**src/rtl/rr_mux_arbiter_8.sv**
```systemverilog
// rr_mux_arbiter_8
// Round-robin arbiter that owns the 3-bit select of a shared 8:1 mux.
// It grants the path to one requester at a time, rotates fairly and limits
// how long one owner keeps the path while others are waiting.
//
// Parameters:
//   MAX_HOLD  consecutive cycles an owner may keep the grant while another
//             requester waits (legal range 1..15)
// Ports:
//   clk       rising-edge clock
//   reset     synchronous active-high reset
//   req       request vector, req[i] = requester i wants the path
//   grant     registered one-hot grant, zero when idle
//   sel       mux select: index of the current or most recent owner
//   busy      high while a grant is active
//   hold_cnt  cycles the current owner has held the grant, minus 1
module rr_mux_arbiter_8 #(
  parameter int unsigned MAX_HOLD = 4
) (
  input  logic       clk,
  input  logic       reset,
  input  logic [7:0] req,
  output logic [7:0] grant,
  output logic [2:0] sel,
  output logic       busy,
  output logic [3:0] hold_cnt
);

  localparam int unsigned NUM_REQ = 8;
  localparam int unsigned IDX_W   = 3;
  localparam int unsigned CNT_W   = 4;
  localparam logic [CNT_W-1:0] HOLD_LAST = CNT_W'(MAX_HOLD - 1);

  typedef enum logic {
    ST_IDLE  = 1'b0,
    ST_GRANT = 1'b1
  } state_t;

  state_t                 state_q, state_d;
  logic [NUM_REQ-1:0]     grant_q, grant_d;
  logic [IDX_W-1:0]       sel_q,   sel_d;
  logic                   busy_q,  busy_d;
  logic [CNT_W-1:0]       hold_q,  hold_d;
  logic [IDX_W-1:0]       ptr_q,   ptr_d;

  // Candidates exclude the current owner; grant_q is zero when idle.
  logic [NUM_REQ-1:0]     cand;
  logic                   cand_found;
  logic [IDX_W-1:0]       cand_idx;
  logic                   owner_req;

  // First set candidate bit scanning ptr, ptr+1, ... with 3-bit wrap.
  // While granting, ptr equals owner+1, so this scan also serves handover.
  always_comb begin
    logic [IDX_W-1:0] idx;
    cand       = req & ~grant_q;
    cand_found = 1'b0;
    cand_idx   = '0;
    for (int unsigned k = 0; k < NUM_REQ; k++) begin
      idx = ptr_q + IDX_W'(k);
      if (!cand_found && cand[idx]) begin
        cand_found = 1'b1;
        cand_idx   = idx;
      end
    end
  end

  assign owner_req = req[sel_q];

  // Next-state and next-output logic.
  always_comb begin
    state_d = state_q;
    grant_d = grant_q;
    sel_d   = sel_q;
    busy_d  = busy_q;
    hold_d  = hold_q;
    ptr_d   = ptr_q;

    unique case (state_q)
      ST_IDLE: begin
        if (cand_found) begin
          state_d = ST_GRANT;
          grant_d = NUM_REQ'(1) << cand_idx;
          sel_d   = cand_idx;
          busy_d  = 1'b1;
          hold_d  = '0;
          ptr_d   = cand_idx + IDX_W'(1);
        end
      end

      ST_GRANT: begin
        if (!owner_req || (hold_q == HOLD_LAST && cand_found)) begin
          // Release or hold-limit preemption; release wins when both apply,
          // and both pick the same successor.
          if (cand_found) begin
            grant_d = NUM_REQ'(1) << cand_idx;
            sel_d   = cand_idx;
            hold_d  = '0;
            ptr_d   = cand_idx + IDX_W'(1);
          end else begin
            state_d = ST_IDLE;
            grant_d = '0;
            busy_d  = 1'b0;
            hold_d  = '0;
          end
        end else if (hold_q != HOLD_LAST) begin
          hold_d = hold_q + CNT_W'(1);
        end
      end

      default: begin
        state_d = ST_IDLE;
        grant_d = '0;
        busy_d  = 1'b0;
        hold_d  = '0;
      end
    endcase
  end

  // State and output registers.
  always_ff @(posedge clk) begin
    if (reset) begin
      state_q <= ST_IDLE;
      grant_q <= '0;
      sel_q   <= '0;
      busy_q  <= 1'b0;
      hold_q  <= '0;
      ptr_q   <= '0;
    end else begin
      state_q <= state_d;
      grant_q <= grant_d;
      sel_q   <= sel_d;
      busy_q  <= busy_d;
      hold_q  <= hold_d;
      ptr_q   <= ptr_d;
    end
  end

  assign grant    = grant_q;
  assign sel      = sel_q;
  assign busy     = busy_q;
  assign hold_cnt = hold_q;

endmodule

```
**config.mk**
```make
export PLATFORM = ihp-sg13g2
export DESIGN_NAME = rr_mux_arbiter_8
export DESIGN_NICKNAME = d
export VERILOG_FILES = /design/src/rtl/rr_mux_arbiter_8.sv
export SDC_FILE = /design/constraint.sdc
export NUM_CORES = 1
export LEC_CHECK = 0
export BUFFER_PORTS_ARGS = -buffer_cell sg13g2_buf_2
export CAP_MARGIN = 20
export CORE_MARGIN = 20
export CORE_UTILIZATION = 61
export CTS_CLUSTER_SIZE = 8
export DETAILED_ROUTE_END_ITERATION = 8
export PLACE_DENSITY_LB_ADDON = 0.3
export SYNTH_ARGS = -nofsm -noshare
export SYNTH_HDL_FRONTEND = slang
export SYNTH_SLANG_ARGS = --single-unit
```
**constraint.sdc**
```tcl
create_clock -name clk -period 2.1 [get_ports clk]
set_input_delay 0.21 -clock clk [delete_from_list [all_inputs] [get_ports clk]]
set_output_delay 0.21 -clock clk [all_outputs]
set_load 0.05 [all_outputs]
```
**ihp-sg13g2_excerpts/config.mk**
```make
# Some lines of ihp-sg13g2/config.mk
# A value set with ?= is a default, which the design's own settings replace.
export DONT_USE_CELLS += \
sg13g2_lgcp_1 \
sg13g2_sighold \
sg13g2_slgcp_1 \
sg13g2_dfrbp_2
export MIN_ROUTING_LAYER    ?= Metal2
export MAX_ROUTING_LAYER    ?= Metal5
```
**ihp-sg13g2_excerpts/tech.lef**
```lef
# Some lines of ihp-sg13g2/lef/sg13g2_tech.lef
LAYER Metal1
  TYPE ROUTING ;
  DIRECTION HORIZONTAL ;
  PITCH 0.42 ;
  WIDTH 0.16 ;
END Metal1
LAYER Metal2
  TYPE ROUTING ;
  DIRECTION VERTICAL ;
  PITCH 0.48 ;
  WIDTH 0.20 ;
END Metal2
LAYER Metal3
  TYPE ROUTING ;
  DIRECTION HORIZONTAL ;
  PITCH 0.42 ;
  WIDTH 0.20 ;
END Metal3
LAYER Metal4
  TYPE ROUTING ;
  DIRECTION VERTICAL ;
  PITCH 0.48 ;
  WIDTH 0.20 ;
END Metal4
LAYER Metal5
  TYPE ROUTING ;
  DIRECTION HORIZONTAL ;
  PITCH 0.42 ;
  WIDTH 0.20 ;
END Metal5
# Some lines of ihp-sg13g2/lef/sg13g2_stdcell.lef
SITE CoreSite
  CLASS CORE ;
  SIZE 0.48 BY 3.78 ;
END CoreSite
```
**ihp-sg13g2_excerpts/setRC.tcl**
```tcl
# Some lines of ihp-sg13g2/setRC.tcl
# Resistance in kohm and capacitance in pF, per um of wire. Final timing uses extracted values instead.
set_layer_rc -layer Metal2 -resistance 2.53519E-03 -capacitance 1.69121E-04
set_layer_rc -layer Metal3 -resistance 1.54329E-03 -capacitance 1.82832E-04
set_layer_rc -layer Metal4 -resistance 6.31424E-04 -capacitance 1.66454E-04
set_layer_rc -layer Metal5 -resistance 6.84051E-04 -capacitance 8.57431E-05
set_wire_rc -signal -resistance 2.07259E-03 -capacitance 1.73072E-04
set_wire_rc -clock -resistance 2.48603E-03 -capacitance 1.44812E-04
```
**ihp-sg13g2_excerpts/cells.lib**
```liberty
/* Parts of the Liberty data used for synthesis and timing (excerpt, values as in the source).
   Cells: for some kinds of gate, the type with the most instances after synthesis of the first run.
   It also covers part of the worst setup path after synthesis of the first run. Some of that path's
   arcs have their delay table, with only the index points near the path's slews and loads. Where
   several tables fit an arc's edges, the slowest sets its delay; tables that set no delay on this
   path are left out. Other cells, attributes and tables are omitted. */
/* ihp-sg13g2/lib/sg13g2_stdcell_typ_1p20V_25C.lib */
library (sg13g2_stdcell_typ_1p20V_25C) {
  delay_model : table_lookup;
  capacitive_load_unit (1,pf);
  leakage_power_unit : "1pW";
  time_unit : "1ns";
  voltage_unit : "1V";
  nom_temperature : 25;
  nom_voltage : 1.2;
  operating_conditions (sg13g2_stdcell_typ_1p20V_25C) {
    process : 1;
    temperature : 25;
    voltage : 1.2;
  }
  lu_table_template (TIMING_DELAY_7x7ds1) {
    variable_1 : input_net_transition;
    variable_2 : total_output_net_capacitance;
  }
  cell (sg13g2_and2_1) {
    area : 9.072;
    cell_leakage_power : 137.61;
    pin (X) {
      direction : "output";
      function : "(A*B)";
    }
    pin (A) {
      direction : "input";
      capacitance : 0.00254256;
    }
    pin (B) {
      direction : "input";
      capacitance : 0.00253612;
    }
  }
  cell (sg13g2_dfrbpq_1) {
    area : 48.9888;
    cell_leakage_power : 510.516;
    pin (Q) {
      direction : "output";
      function : "IQ";
      timing () {
        related_pin : "CLK";
        timing_sense : non_unate;
        timing_type : rising_edge;
        cell_rise (TIMING_DELAY_7x7ds1) {
          index_1 ("0.0186, 0.0966");
          index_2 ("0.039, 0.0648, 0.108");
          values ( \
            "0.264872, 0.336742, 0.456284", \
            "0.303134, 0.374646, 0.494267" \
          );
        }
      }
    }
    pin (CLK) {
      direction : "input";
      capacitance : 0.00276968;
    }
    pin (D) {
      direction : "input";
      capacitance : 0.00141962;
    }
    pin (RESET_B) {
      direction : "input";
      capacitance : 0.00508666;
    }
    ff (IQ,IQN) {
      clear : "RESET_B'";
      clocked_on : "CLK";
      next_state : "D";
    }
  }
  cell (sg13g2_mux2_1) {
    area : 18.144;
    cell_leakage_power : 246.339;
    pin (X) {
      direction : "output";
      function : "(!S*A0)+(S*A1)";
    }
    pin (A0) {
      direction : "input";
      capacitance : 0.00278055;
    }
    pin (A1) {
      direction : "input";
      capacitance : 0.00288461;
    }
    pin (S) {
      direction : "input";
      capacitance : 0.00505031;
    }
  }
  cell (sg13g2_mux4_1) {
    area : 38.1024;
    pin (X) {
      direction : "output";
      function : "(A0*(!S0*!S1))+(A1*(S0*!S1))+(A2*(!S0*S1))+(A3*(S0*S1))";
      timing () {
        related_pin : "A3";
        timing_sense : positive_unate;
        timing_type : combinational;
        cell_fall (TIMING_DELAY_7x7ds1) {
          index_1 ("0.0186, 0.0966");
          index_2 ("0.001, 0.0234");
          values ( \
            "0.171646, 0.252591", \
            "0.202228, 0.283032" \
          );
        }
      }
    }
    pin (A0) {
      direction : "input";
      capacitance : 0.0027824;
    }
    pin (A1) {
      direction : "input";
      capacitance : 0.00275974;
    }
    pin (A2) {
      direction : "input";
      capacitance : 0.00278105;
    }
    pin (A3) {
      direction : "input";
      capacitance : 0.00284281;
    }
    pin (S0) {
      direction : "input";
      capacitance : 0.00824878;
    }
    pin (S1) {
      direction : "input";
      capacitance : 0.00501805;
    }
  }
  cell (sg13g2_nand2_1) {
    area : 7.2576;
    cell_leakage_power : 81.2456;
    pin (Y) {
      direction : "output";
      function : "!(A*B)";
    }
    pin (A) {
      direction : "input";
      capacitance : 0.00288593;
    }
    pin (B) {
      direction : "input";
      capacitance : 0.00297812;
    }
  }
  cell (sg13g2_nand4_1) {
    area : 10.8864;
    pin (Y) {
      direction : "output";
      function : "!(A*B*C*D)";
      timing () {
        related_pin : "D";
        timing_sense : negative_unate;
        timing_type : combinational;
        cell_fall (TIMING_DELAY_7x7ds1) {
          index_1 ("0.0186, 0.0966, 0.174");
          index_2 ("0.001, 0.0234");
          values ( \
            "0.0829563, 0.26089", \
            "0.108794, 0.289985", \
            "0.1265, 0.313436" \
          );
        }
      }
    }
    pin (A) {
      direction : "input";
      capacitance : 0.00287103;
    }
    pin (B) {
      direction : "input";
      capacitance : 0.00301034;
    }
    pin (C) {
      direction : "input";
      capacitance : 0.00302907;
    }
    pin (D) {
      direction : "input";
      capacitance : 0.00299934;
    }
  }
  cell (sg13g2_nor2_1) {
    area : 7.2576;
    cell_leakage_power : 82.9235;
    pin (Y) {
      direction : "output";
      function : "!(A+B)";
    }
    pin (A) {
      direction : "input";
      capacitance : 0.00304068;
    }
    pin (B) {
      direction : "input";
      capacitance : 0.00291906;
    }
  }
  cell (sg13g2_nor2b_1) {
    area : 9.072;
    pin (Y) {
      direction : "output";
      function : "!(A+!B_N)";
      timing () {
        related_pin : "A";
        timing_sense : negative_unate;
        timing_type : combinational;
        cell_fall (TIMING_DELAY_7x7ds1) {
          index_1 ("0.174, 0.3294");
          index_2 ("0.001, 0.0234");
          values ( \
            "0.0544813, 0.15415", \
            "0.0687593, 0.205549" \
          );
        }
      }
    }
    pin (A) {
      direction : "input";
      capacitance : 0.00292348;
    }
    pin (B_N) {
      direction : "input";
      capacitance : 0.00226593;
    }
  }
  cell (sg13g2_o21ai_1) {
    area : 9.072;
    pin (Y) {
      direction : "output";
      function : "!((A1+A2)*B1)";
      timing () {
        related_pin : "B1";
        timing_sense : negative_unate;
        timing_type : combinational;
        when : "(!A1 * A2)";
        cell_fall (TIMING_DELAY_7x7ds1) {
          index_1 ("0.174, 0.3294");
          index_2 ("0.001, 0.0234");
          values ( \
            "0.0623565, 0.198658", \
            "0.0764785, 0.250706" \
          );
        }
      }
    }
    pin (A1) {
      direction : "input";
      capacitance : 0.00337155;
    }
    pin (A2) {
      direction : "input";
      capacitance : 0.0033406;
    }
    pin (B1) {
      direction : "input";
      capacitance : 0.00320963;
    }
  }
}
```
After elaboration in Yosys (flattened, before gate mapping)

Index checks and enable logic that the tools add are counted.

Bits in latches: 0
Word-level logic and storage cells: 109
Memories kept: 0
Output and inout port bits: 16
Input port bits: 10
Memory bits (writable): 0
ROM bits: 0
Register bits after elaboration: 20

Mux-type cells: 55
Reductions and logical operators: 20
Eq/ne operators: 6
Bitwise logic cells: 3
$add $sub $neg: 9
Multiply operators: 0
Divide/modulo/power cells: 0
Order comparisons: 9
Shift operators: 1

Operators by type and width:

| operator                                           | count |
|---|---|
| < comparator 3 x 4 -> 1 bit, second input constant | 9 |
| 2-to-1 mux 3 bit                                   | 12 |
| binary-select mux 1 bit (select 3 bit)             | 9 |
| 2-to-1 mux 8 bit                                   | 3 |
| 2-to-1 mux 1 bit                                   | 22 |
| case mux 8 bit (2 select lines)                    | 1 |
| adder 3 bit, second input constant                 | 4 |
| 2-to-1 mux 4 bit                                   | 3 |
| case mux 3 bit (2 select lines)                    | 2 |
| bitwise AND 8 bit                                  | 1 |
| logical AND 1 bit                                  | 8 |
| logical NOT 1 bit                                  | 8 |
| NOT 8 bit                                          | 1 |
| case mux 4 bit (2 select lines)                    | 1 |
| << shifter 1 x 3 -> 8 bit, first input constant    | 1 |
| adder 3 x 1 -> 3 bit, second input constant        | 2 |
| adder 3 x 2 -> 3 bit, second input constant        | 2 |
| adder 4 x 1 -> 4 bit, second input constant        | 1 |
| == test 4 x 2 -> 1 bit, second input constant      | 1 |
| != test 2 bit, second input constant               | 2 |
| != test 4 x 2 -> 1 bit, second input constant      | 1 |
| case mux 1 bit (2 select lines)                    | 2 |
| AND reduction 2 bit                                | 2 |
| != test 3 x 1 -> 1 bit, second input constant      | 1 |
| 4 further kinds                                    | 4 |

Depth between registers and ports, before layout

Gate-level depths: netlist of the first run.

Depth in word-level cells: 30
Gate-level depth with buffers: 12
Gate-level depth less buffers: 9

Worst setup path after synthesis of the first run

Ideal clock, no wire load.

Kind: register to register
Start point: register grant_q[7], in the netlist grant[7]
End point: register ptr_q[2]
Clock period less this slack: 1,807 ps
Library setup time: 120 ps
Data arrival time: 1,688 ps
Buffers on the path: 0
Data required time: 1,980 ps
Cell stages (with the launch flop): 10
Setup slack: 293 ps
Cells stage by stage: dfrbpq_1 > nor2b_1 > mux4_1 > or4_1 > a221oi_1 > o21ai_1 > nand4_1 > nand4_1 > mux2_1 > nand2_2

Longest elaborated chain between the ends: 30
Elaborated cells on any way between the ends: 55
Classes of those cells: 1 x add/sub; 1 x eq/ne; 35 x mux; 2 x bitwise; 16 x reduce/logical

RTL lines:

| what                                   | line   | text |
|---|---|---|
| from (decl)                            | 40     | `logic [NUM_REQ-1:0] grant_q, grant_d;` |
| from (signal assigned)                 | 131    | `grant_q <= grant_d;` |
| NOT 8 bit (*)                          | 56     | `cand = req & ~grant_q;` |
| bitwise AND 8 bit (*)                  | 56     |  |
| binary-select mux 1 bit (select 3 bit) | 61     | `if (!cand_found && cand[idx]) begin` |
| 2-to-1 mux 1 bit (implied by the code) | 61     |  |
| 2-to-1 mux 1 bit                       | 61     |  |
| logical NOT 1 bit                      | 61     |  |
| logical AND 1 bit                      | 61     |  |
| 2-to-1 mux 1 bit                       | 61     |  |
| [... 14 more ...]                      | n/a    |  |
| 2-to-1 mux 1 bit                       | 61     |  |
| logical NOT 1 bit                      | 61     |  |
| logical AND 1 bit                      | 61     |  |
| 2-to-1 mux 3 bit                       | 61     |  |
| adder 3 x 1 -> 3 bit                   | 87, 99 |  |
| 2-to-1 mux 3 bit                       | 81, 95 |  |
| 2-to-1 mux 3 bit                       | 92     | `if (!owner_req \|\| (hold_q == HOLD_LAST && cand_found)) begin` |
| case mux 3 bit (2 select lines)        | 79     | `unique case (state_q)` |
| to (signal assigned)                   | 135    | `ptr_q <= ptr_d;` |
| to (decl)                              | 44     | `logic [IDX_W-1:0] ptr_q, ptr_d;` |

Mark *: on every way between the ends. The rest lies on a longest branch, timed or not. The select of a mux whose other input is x is not followed.
A chain may end at the register's enable or synchronous reset.

Worst setup path after layout of the first run

Start point: register ptr_q[1]
End point: register ptr_q[2]

Longest elaborated chain between the ends: 28
Elaborated cells on any way between the ends: 60
Classes of those cells: 8 x add/sub; 1 x eq/ne; 35 x mux; 16 x reduce/logical

RTL lines:

| what |
|---|
| branches (longest 28 deep; another with adder 3 x 1 -> 3 bit) |

Several ways; the timed one is not identified. The select of a mux whose other input is x is not followed.

Use of the excerpt's cells after synthesis of the first run

Cells by type:

| cell                          | count | area (µm²) |
|---|---|---|
| nand2_1                       | 23    | 166.9 |
| dfrbpq_1                      | 20    | 979.8 |
| mux2_1                        | 20    | 362.9 |
| nor2_1                        | 17    | 123.4 |
| and2_1                        | 15    | 136.1 |
| o21ai_1                       | 14    | 127.0 |
| mux4_1                        | 13    | 495.3 |
| nor2b_1                       | 13    | 117.9 |
| nand4_1                       | 9     | 98.0 |
| types not in the excerpt (25) | 102   | 1,173.5 |
| all cells                     | 246   | 3,780.8 |

Cell delays on the worst setup path before layout of the first run

Ideal clock, no wire load.

Kind: register to register
Clock arrival at the launching flip-flop: 0.0000 ns

Arc by arc:

| cell     | timing arc | edges      | slew at the input (ns) | fanout | load (pF) | arc delay (ns) | output arrival (ns) |
|---|---|---|---|---|---|---|---|
| dfrbpq_1 | CLK->Q     | rise->rise | 0.0000                 | 4      | 0.0580    | 0.3087         | 0.3087 |
| nor2b_1  | A->Y       | rise->fall | 0.2417                 | 5      | 0.0140    | 0.1278         | 0.4365 |
| mux4_1   | A3->X      | fall->fall | 0.0921                 | 4      | 0.0108    | 0.2358         | 0.6723 |
| or4_1    | A->X       | fall->fall | 0.0623                 | 1      | 0.0028    | 0.2079         | 0.8802 |
| a221oi_1 | C1->Y      | fall->rise | 0.0414                 | 4      | 0.0118    | 0.1505         | 1.0307 |
| o21ai_1  | B1->Y      | rise->fall | 0.2173                 | 5      | 0.0145    | 0.1546         | 1.1854 |
| nand4_1  | C->Y       | fall->rise | 0.1259                 | 1      | 0.0031    | 0.0795         | 1.2649 |
| nand4_1  | D->Y       | rise->fall | 0.0576                 | 4      | 0.0140    | 0.2005         | 1.4654 |
| mux2_1   | S->X       | fall->rise | 0.1889                 | 1      | 0.0057    | 0.1869         | 1.6522 |
| nand2_2  | A->Y       | rise->fall | 0.0432                 | 1      | 0.0014    | 0.0354         | 1.6876 |

Data arrival time: 1.6876 ns
Data required time: 1.9802 ns
Setup slack: 0.2926 ns

==> summary.md, run 1 <==
| Metric | Value |
|---|---|
| Largest family of logic cells by synthesized area | simple AND/OR/NAND/NOR gates |
| Num rows | 20 |
| DR vias/cell | 6.79 |
| Simple-gate share of the synthesized area | 26.5% |
| Overall power | 2.73 mW |
| Arrival @ worst endpoint | between 2 and 2.5 ns |
| Fin. Hold Viols | 0 |
| Worst Setup SP | ptr_q[1]$_SDFFE_PP0P_ |
| Slew Limit Fails | 0 |
| Yosys reg bits | 20 |
| Global route overflow | 0 |
| Post-route ant nets | 0 |
| Fmax | ~490 MHz |
| Static Leakage | between 100 and 150 nW |
| Post-Layout Inst Area | between 4000 and 5000 um^2 |
| Metal3 wire len | between 3000 and 4000 um |
| Metal4 Wirelength | 704 um |
| DRT iter0 DRCs | just under 200 |
| Root Buffer | buf_4 |
| Post-synthesis mux area share | 23.2% |
| Pre-CTS setup slack | between 0.02 and 0.025 ns |
| Die height | around 120 um |
| Tap cells | 0 |
| Non-filler cells, final | 315 |
| Share of Yosys cell area claimed by the top area cell type | 25.9% |
| Top cells by area, synth | dfrbpq_1 26%, mux4_1 13%, mux2_1 9.6% |
| CP startpoint kind | register |
| Register area share after synthesis | 25.9% |
| Vias post-DR | 2140 |
| Hold Slack | 0.171 ns |
| Final wirelength | 8090 um |
| Yosys Warn Count | 1 |
| DRT Pass-1 Iters | 4 |
| Final #Nets | 327 |
| Setup Skew | 0.00416 ns |
| HP Start | reset |
| CTS buffer count | 5 |
| Avg WL per Cell | between 20 and 30 um |
| Commonest non-fill, non-tap cell in the layout | buf_2 |
| MaxCap Viol Count | 0 |
| Die width | 119 um |
| CTS tree | built |
| Core area | 5910 um^2 |
| Initial Util | 63.9% |
| Number of setup violations in the final report | 0 |
| Htree depth | 2 |
| Period utilisation layout | a little over nine tenths |
| Port bufs | 25 |
| Die ar. | 14100 um^2 |
| Pwr/cell area | 643 nW/um^2 |
| CTS sink count | 20 |
| Data required, critical path | ~2.2 ns |
| Max clock buf depth | 2 |
| Critical path peak fanout | 7 |
| Cells after DPL | 302 |
| Largest area contributor in the netlist | dfrbpq_1 |
| Fill count | 292 |
| Area fraction in compound gates after synthesis | 15.1% |
| Worst hold path class | in2reg |
| Setup ws final | around 0.064 ns |
| Worst-path clk slew | 0.04 ns |
| Commonest cells after routing, fill and taps aside | 31 x buf_2, 26 x buf_1, 23 x nand2_1 |
| Post-synthesis cell area | 3780 um^2 |
| Initial antenna violation count | 0 |
| Status | completed |
| # diodes | 0 |
| Reg-to-reg critical path startpoint | ptr_q[1]$_SDFFE_PP0P_ |
| DP HPWL | roughly 6600 um |
| Fraction of layout cells with a size suffix above 1 | between 10% and 20% |
| Clk Latency, worst-skew pair | 0.19 ns |
| Post-layout min period | roughly 2.0 ns |
| Post-synth cell types | 34 |
| DRC Markers | 0 |
| Mapped Cells | 246 |
| Largest net degree at the start of global routing | 9 |
| Worst slew margin relative to its limit | 87.0% |
| GP Congestion | about 0.56 |
| XOR/XNOR Fraction of Synth Area | 1.54% |
| Max-fanout violation count | 0 |
| Worst-Margin Slew | 0.325 ns |
| Critical path capture point type | register |
| Avg Cell Area, Syn | approximately 15 um^2 |
| All-Layer GR Usage | 8.06% |
| CP Class | reg2reg |
| Top-Level Pins | 26 |
| Maximum vdd drop | 4.90 mV |
| DRT Metal2 WL | 3700 um |
| Number of global-route vias before repair | 2142 |
| Area grow syn2layout | 12.2% |
| First-pass GRT wire length | 13000 um |
| Dpl cell area | ~4000 um^2 |
==> layer usage <==
metal	GRT usage [%]	part of all wire (%)	up-vias
Metal2	19.5	46	984
Metal4	0.750	8.7	0
Metal1	-	-	1048
Metal3	12.9	46	108
Metal5	0	0	-
==> repair_timing <==
item                                   CTS  global route
endpoints found under the hold margin    0             0
hold buffers                             0             0
setup endpoints to repair                0            16
gates resized for setup                  0             3
setup buffers                            0             8
==> power by group <==
group	internal (mW)	switching, mW	total [mW]
clock network	0.0874	0.0823	0.170
logic	0.797	1.02	1.82
registers	0.663	0.0794	0.742
==> logic make-up (layout without fill, tap and decap cells) <==
| group | Yosys count | after routing |
|---|---|---|
| and+or+nand+nor | 113 | 113 |
| AOI/OAI and AO/OA | 53 | 53 |
| muxes | 34 | 34 |
| buffers and inverters | 21 | 71 |
| DFF | 20 | 20 |
| xor gates and xnor gates | 4 | 4 |
| other | 1 | 20 |
==> area by class of cell <==
type | instances | area (um^2) | share of cell area (%)
inverter | 9 | 63.5 | 1.50
sequential | 20 | 982 | 23.1
clock buffer | 5 | 72.6 | 1.71
timing repair buffer | 57 | 470 | 11.1
multi-input combinational | 204 | 2510 | 59.2
tie | 20 | 145 | 3.42
==> final timing paths <==
| path | depth (start not counted) | slack, ns | end |
|---|---|---|---|
| hold / removal | 2 | 0.17 | sel[1]$_SDFFE_PP0P_ |
| hold reg to reg | 1 | 0.34 | grant[7]$_SDFFE_PP0P_ |
| setup / recovery | 11 | 0.06 | ptr_q[2]$_SDFFE_PP0P_ |
| setup reg to reg | 11 | 0.06 | ptr_q[2]$_SDFFE_PP0P_ |
==> per-stage QoR <==
stage | TNS, ns | utilization [%]
3_3_place_gp | 0 | 69.4
6_report | 0 | 71.7
5_1_grt | -0.0164 | 71.7
3_5_place_dp | 0 | 69.4
2_1_floorplan | 0 | -
4_1_cts | 0 | 70.6
==> state kept, by name, summed over array words and instances, names as in the netlist <==
name,count
busy,1
grant,8
hold_cnt,4
ptr_q,3
sel,3
state_q,1
==> synth_stat cells, drive strengths merged <==
library cell	n
a21o	10
a21oi	12
a221oi	6
a22oi	11
and2	15
and3	2
buf	12
dfrbpq	20
inv	9
mux2	21
mux4	13
nand2	24
nand2b	12
nand3	6
nand4	9
nor2	18
nor2b	15
nor3	6
nor4	1
o21ai	14
or2	2
or3	1
or4	2
tiehi	1
xnor2	4
==> worst max-delay path: stages (launching register included) <==
cell and delay [ns]:
dfrbpq_2 0.26, inv_8 0.05, buf_1 0.15, mux2_2 0.24
a22oi_1 0.16, a221oi_1 0.15, o21ai_1 0.28, nand4_1 0.19
nand4_1 0.09, buf_1 0.12, mux2_1 0.19, nand2_2 0.04
Power figures use the tool's default switching activity.
==> inputs of run 2 (changes only) <==
--- a/config.mk
+++ b/config.mk
@@ -7,10 +7,14 @@
 export LEC_CHECK = 0
 export BUFFER_PORTS_ARGS = -buffer_cell sg13g2_buf_2
 export CAP_MARGIN = 20
+export CELL_PAD_IN_SITES_DETAIL_PLACEMENT = 1
+export CELL_PAD_IN_SITES_GLOBAL_PLACEMENT = 2
+export CORE_ASPECT_RATIO = 2
 export CORE_MARGIN = 20
-export CORE_UTILIZATION = 61
+export CORE_UTILIZATION = 40
 export CTS_CLUSTER_SIZE = 8
 export DETAILED_ROUTE_END_ITERATION = 8
+export GPL_TIMING_DRIVEN = 0
 export PLACE_DENSITY_LB_ADDON = 0.3
 export SYNTH_ARGS = -nofsm -noshare
 export SYNTH_HDL_FRONTEND = slang
==> summary.md, run 2 (same netlist as run 1, synthesis figures left out) <==
| Metric | Value |
|---|---|
| Status | completed |
| All-Layer GR Usage | 8.04% |
| Worst Setup SP | ptr_q[1]$_SDFFE_PP0P_ |
| Worst-path clk slew | 0.05 ns |
| Initial antenna violation count | 0 |
| Worst slew margin relative to its limit | 89.8% |
| DRT Pass-1 Iters | 4 |
| Port bufs | 24 |
| GP Congestion | 0.510 |
| Worst reg2reg setup slack | 0.09 ns |
| Critical path peak fanout | 8 |
| Cts hold-fix bufs | 0 |
| CP startpoint kind | register |
| DR top layer | Metal4 |
| Dpl cell area | 4220 um^2 |
| # diodes | 0 |
| Setup crit end | grant[7]$_SDFFE_PP0P_ |
| First-pass GRT wire length | 16100 um |
| Setup ws final | 0.0874 ns |
| Cells after DPL | 300 |
| CTS sink count | 20 |
| CP Class | reg2reg |
| Arrival @ worst endpoint | ~2.1 ns |
| Clk Latency, worst-skew pair | 0.19 ns |
| Overall power | around 3.1 mW |
| Max reg flops | 8 |
| Pwr/cell area | 673 nW/um^2 |
| DRT Metal2 WL | 6520 um |
| Number of setup violations in the final report | 0 |
| Pre-CTS setup slack | -0.491 ns |
| Commonest non-fill, non-tap cell in the layout | buf_2 |
| Vias post-DR | 2255 |
| DP HPWL | 9130 um |
| Largest net degree at the start of global routing | 9 |
| Worst-Margin Slew | 0.256 ns |
| Die height | 178 um |
| Slew Limit Fails | 0 |
| Die ar. | 19300 um^2 |
| MaxCap Viol Count | 0 |
| Die width | 109 um |
| DRC Markers | 0 |
| Post-Layout Inst Area | 4630 um^2 |
| Critical path capture point type | register |
| Core area | about 9000 um^2 |
| Post-layout min period | 2.01 ns |
| Max clock buf depth | 2 |
| Fmax | 497 MHz |
| Initial Util | 41.9% |
| Number of global-route vias before repair | 2126 |
| DRT iter0 DRCs | around 230 |
| Setup Skew | 0.00758 ns |
| Maximum vdd drop | about 6.6 mV |
| CTS tree | built |
| Post-route ant nets | 0 |
| Metal4 Wirelength | about 1200 um |
| Max-fanout violation count | 0 |
| Fin. Hold Viols | 0 |
| Final wirelength | 10900 um |
| Core Util, Final | 51.4% |
| R2r endpoint | grant[7]$_SDFFE_PP0P_ |
| Commonest cells after routing, fill and taps aside | 38 x buf_2, 25 x buf_1, 22 x nand2_1 |
| Avg WL per Cell | 33.0 um |
| Non-filler cells, final | between 300 and 400 |
| Area grow syn2layout | 22.5% |
| Period utilisation layout | 95.8% |
| Num rows | 35 |
| Fraction of layout cells with a size suffix above 1 | 22.9% |
| DR vias/cell | 6.79 |
| Top-Level Pins | 26 |
| Final #Nets | 344 |
| Reg-to-reg critical path startpoint | ptr_q[1]$_SDFFE_PP0P_ |
| R2R cell count | 14 |
| Worst hold path class | in2reg |
| Root Buffer | buf_4 |
| CTS buffer count | 5 |
| Worst Hold Path Cells | 2 |
| Static Leakage | between 200 and 300 nW |
| Htree depth | 2 |
| Global route overflow | 0 |
| Metal3 wire len | 3230 um |
| Tap cells | 0 |
| Data required, critical path | ~2.2 ns |
## run 2: cell types whose count changed in the layout (fill, tap and decap cells not counted), sizes merged
| cell | previous run | this run |
|---|---|---|
| buf | 62 | 79 |
## run 2: how the worst min path moves through the flow
stage	from	to	slack, ns
after CTS	reset	hold_cnt[0]$_SDFFE_PP0P_	0.24
after global routing	reset	hold_cnt[0]$_SDFFE_PP0P_	0.25
after floorplan	state_q$_SDFF_PP0_	state_q$_SDFF_PP0_	0.35
after global placement	grant[3]$_SDFFE_PP0P_	grant[3]$_SDFFE_PP0P_	0.32
final	reset	hold_cnt[0]$_SDFFE_PP0P_	0.24
after detailed placement	grant[4]$_SDFFE_PP0P_	grant[4]$_SDFFE_PP0P_	0.32
## run 2: layout make-up
class / count / area [um^2]
flip-flops and latches: 20 / 983
repair buffers: 62 / 570
tie cells: 20 / 145
clock buffers: 5 / 72.6
inverters: 9 / 65.3
plain buffers: 12 / 236
multi-input cells: 204 / 2560
fillers: 664 / 4390
## run 2: worst max-delay path: stages, from the launching register on
cell	delay, ns
dfrbpq_2	0.21
buf_16	0.09
buf_4	0.10
buf_2	0.14
and2_2	0.15
xnor2_1	0.10
mux2_2	0.22
a221oi_1	0.13
o21ai_1	0.14
buf_1	0.11
nand4_1	0.06
nand4_1	0.11
buf_4	0.12
nor3_2	0.11
a21o_1	0.10
## run 2: stage by stage
stage               setup TNS, ns  hold WS (ns)
floorplan                       0         0.352
global placement           -0.374         0.323
detailed placement          -4.02         0.325
CTS                             0         0.240
global route              -0.0126         0.251
finish                          0         0.238
## run 2: metal layers
layer / up-vias / GRT usage, %
Metal1: 1088 / -
Metal2: 1062 / 26.1
Metal3: 105 / 7.84
Metal4: 0 / 1.17
Metal5: - / 0
## run 2: report_power, final
group	total [mW]	internal, mW	switching, mW
clock network	0.177	0.0876	0.0894
logic	2.20	1.02	1.18
registers	0.737	0.664	0.0727
total	3.12	1.78	1.34
## run 2: timing repair
| item | 4_1_cts | 5_1_grt |
|---|---|---|
| setup buffers | 18 | 9 |
| resized for setup | 13 | 19 |
| setup endpoints to repair | 17 | 15 |
| hold endpoints to repair | 0 | 0 |
| pin swaps | 9 | 12 |
==> inputs of run 3 (changes only) <==
==> constraint.sdc (replaced) <==
create_clock -name clk -period 1.9 [get_ports clk]
set_input_delay 0.19 -clock clk [delete_from_list [all_inputs] [get_ports clk]]
set_output_delay 0.19 -clock clk [all_outputs]
set_load 0.05 [all_outputs]
==> summary.md, run 3 (same netlist as run 1, synthesis figures left out) <==
| Metric | Value |
|---|---|
| Status | finished with violations |
| Violated checks | negative setup slack |
| HP Start | reset |
| Reg-to-reg critical path startpoint | ptr_q[0]$_SDFFE_PP0P_ |
| CTS tree | built |
| Core Util, Final | 54.1% |
| DR vias/cell | roughly 6.8 |
| Worst Hold Path Cells | 2 |
| Worst hold path class | in2reg |
| DRC Markers | 0 |
| Arrival @ worst endpoint | 2.07 ns |
| Worst-Margin Slew | 0.262 ns |
| Max reg flops | 8 |
| Setup Skew | 0.00495 ns |
| Die ar. | approximately 19000 um^2 |
| Clk Latency, worst-skew pair | approximately 0.19 ns |
| GP Congestion | ~0.5 |
| Max clock buf depth | 2 |
| Hold Slack | between 0.2 and 0.25 ns |
| Initial Util | 41.9% |
| Die height | approximately 180 um |
| Maximum vdd drop | 6.19 mV |
| Fin. Hold Viols | 0 |
| Worst-path clk slew | 0.04 ns |
| Max-fanout violation count | 0 |
| Final TNS setup | -0.534 ns |
| Avg WL per Cell | around 33 um |
| Post-layout min period | 1.99 ns |
| Slew Limit Fails | 0 |
| Tap cells | 0 |
| Core area | 9020 um^2 |
| Final #Nets | ~350 |
| DRT iter0 DRCs | 222 |
| CP Class | reg2reg |
| Worst reg2reg setup slack | -0.09 ns |
| Htree depth | 2 |
| Die width | 109 um |
| Num rows | 35 |
| R2R cell count | 15 |
| Initial antenna violation count | 0 |
| Commonest non-fill, non-tap cell in the layout | buf_2 |
| Global route overflow | 0 |
| Period utilisation layout | 105% |
| Worst Hold Path EP | hold_cnt[0]$_SDFFE_PP0P_ |
| Port bufs | 24 |
| Data required, critical path | 1.97 ns |
| Worst slew margin relative to its limit | 89.6% |
| Static Leakage | 252 nW |
| DRT Pass-1 Iters | 4 |
| # diodes | 0 |
| Fmax | 502 MHz |
| Metal3 wire len | 3290 um |
| Largest net degree at the start of global routing | 9 |
| DP HPWL | 9130 um |
| Pwr/cell area | 746 nW/um^2 |
| Critical path capture point type | register |
| Cells after DPL | 300 |
| Root Buffer | buf_4 |
| Number of setup violations in the final report | 9 |
| R2r endpoint | ptr_q[2]$_SDFFE_PP0P_ |
| Post-route ant nets | 0 |
| Critical path peak fanout | 5 |
| Non-filler cells, final | 340 |
| Worst Setup SP | ptr_q[0]$_SDFFE_PP0P_ |
| Fill count | 652 |
| CP startpoint kind | register |
| DR top layer | Metal4 |
| CTS buffer count | 5 |
| All-Layer GR Usage | between 8 and 9% |
| Commonest cells after routing, fill and taps aside | 39 x buf_2, 25 x buf_1, 20 x nand2_1, 20 x tiehi, 19 x mux2_1 |
| RSZ-0062 raised after global routing | true |
| Fraction of layout cells with a size suffix above 1 | 26.8% |
| MaxCap Viol Count | 0 |
| Cts hold-fix bufs | 0 |
| Vias post-DR | 2306 |
| Final wirelength | between 10000 and 15000 um |
| DRT Metal2 WL | 6540 um |
| Top-Level Pins | 26 |
| Metal4 Wirelength | 1430 um |
| Number of global-route vias before repair | 2194 |
| Area grow syn2layout | 28.9% |
| First-pass GRT wire length | approximately 17000 um |
| CTS sink count | 20 |
| Setup ws final | -0.0937 ns |
run 3: cell count changes in the layout (fill, tap and decap cells not counted), moves of 2 or more:
| cell | before | now |
|---|---|---|
| nand2_2 | 2 | 4 |
| a21oi_1 | 11 | 8 |
| buf_8 | 3 | 8 |
| and2_2 | 2 | 4 |
| a21oi_2 | 1 | 4 |
| buf_16 | 3 | 5 |
| nand2_1 | 22 | 20 |
| and2_1 | 13 | 11 |
run 3: what timing repair did:
action,4_1_cts,5_1_grt
setup buffers,28,12
endpoints found under the setup margin,18,18
gates resized for setup,42,17
pin swaps,17,15
run 3: critical path: stages, from the launching register on:
cell      delay (ns)
dfrbpq_2        0.22
buf_16          0.09
buf_16          0.07
o21ai_1         0.14
buf_1           0.11
a21oi_2         0.06
a22oi_1         0.16
a221oi_1        0.13
buf_2           0.12
o21ai_1         0.10
buf_2           0.13
nand3_1         0.13
nand4_1         0.08
buf_4           0.12
mux2_1          0.18
nand2_2         0.04
run 3: per-stage QoR:
step	setup slack, ns	power, mW	area, um^2
final	-0.0937	3.64	4880
after global routing	-0.203	3.84	4880
after CTS	-0.00478	3.50	4720
after detailed placement	-0.691	2.93	4220
after global placement	-0.332	2.87	4140
after floorplan	0.0926	2.38	3920
run 3: power breakdown:
part | internal (mW) | total (mW) | switching [mW]
logic | 1.26 | 2.63 | 1.37
clock network | 0.0968 | 0.193 | 0.0961
registers | 0.734 | 0.814 | 0.0806
run 3: layer usage:
layer,vias up,global-route usage [%]
Metal2,1062,25.5
Metal5,-,0
Metal1,1105,-
Metal3,139,7.95
Metal4,0,2.63
run 3: layout make-up:
cell class                      instances  area [um^2]  area share [%]
Buffer                                 11          252            5.17
Clock buffer                            5         72.6            1.49
Inverter                                9         65.3            1.34
Multi-Input combinational cell        204         2590            53.0
Sequential cell                        20          983            20.2
Tie cell                               20          145            2.98
Timing Repair Buffer                   71          771            15.8
run 3: how the worst max path moves through the flow:
stage                       endpoint  slack (ns)  cells past startpoint
5_1_grt        ptr_q[2]$_SDFFE_PP0P_       -0.20                     14
3_5_place_dp   ptr_q[1]$_SDFFE_PP0P_       -0.69                     13
6_report       ptr_q[2]$_SDFFE_PP0P_       -0.09                     15
2_1_floorplan  ptr_q[2]$_SDFFE_PP0P_        0.09                      9
3_3_place_gp   grant[7]$_SDFFE_PP0P_       -0.33                     10
4_1_cts        ptr_q[2]$_SDFFE_PP0P_      -0.005                     14
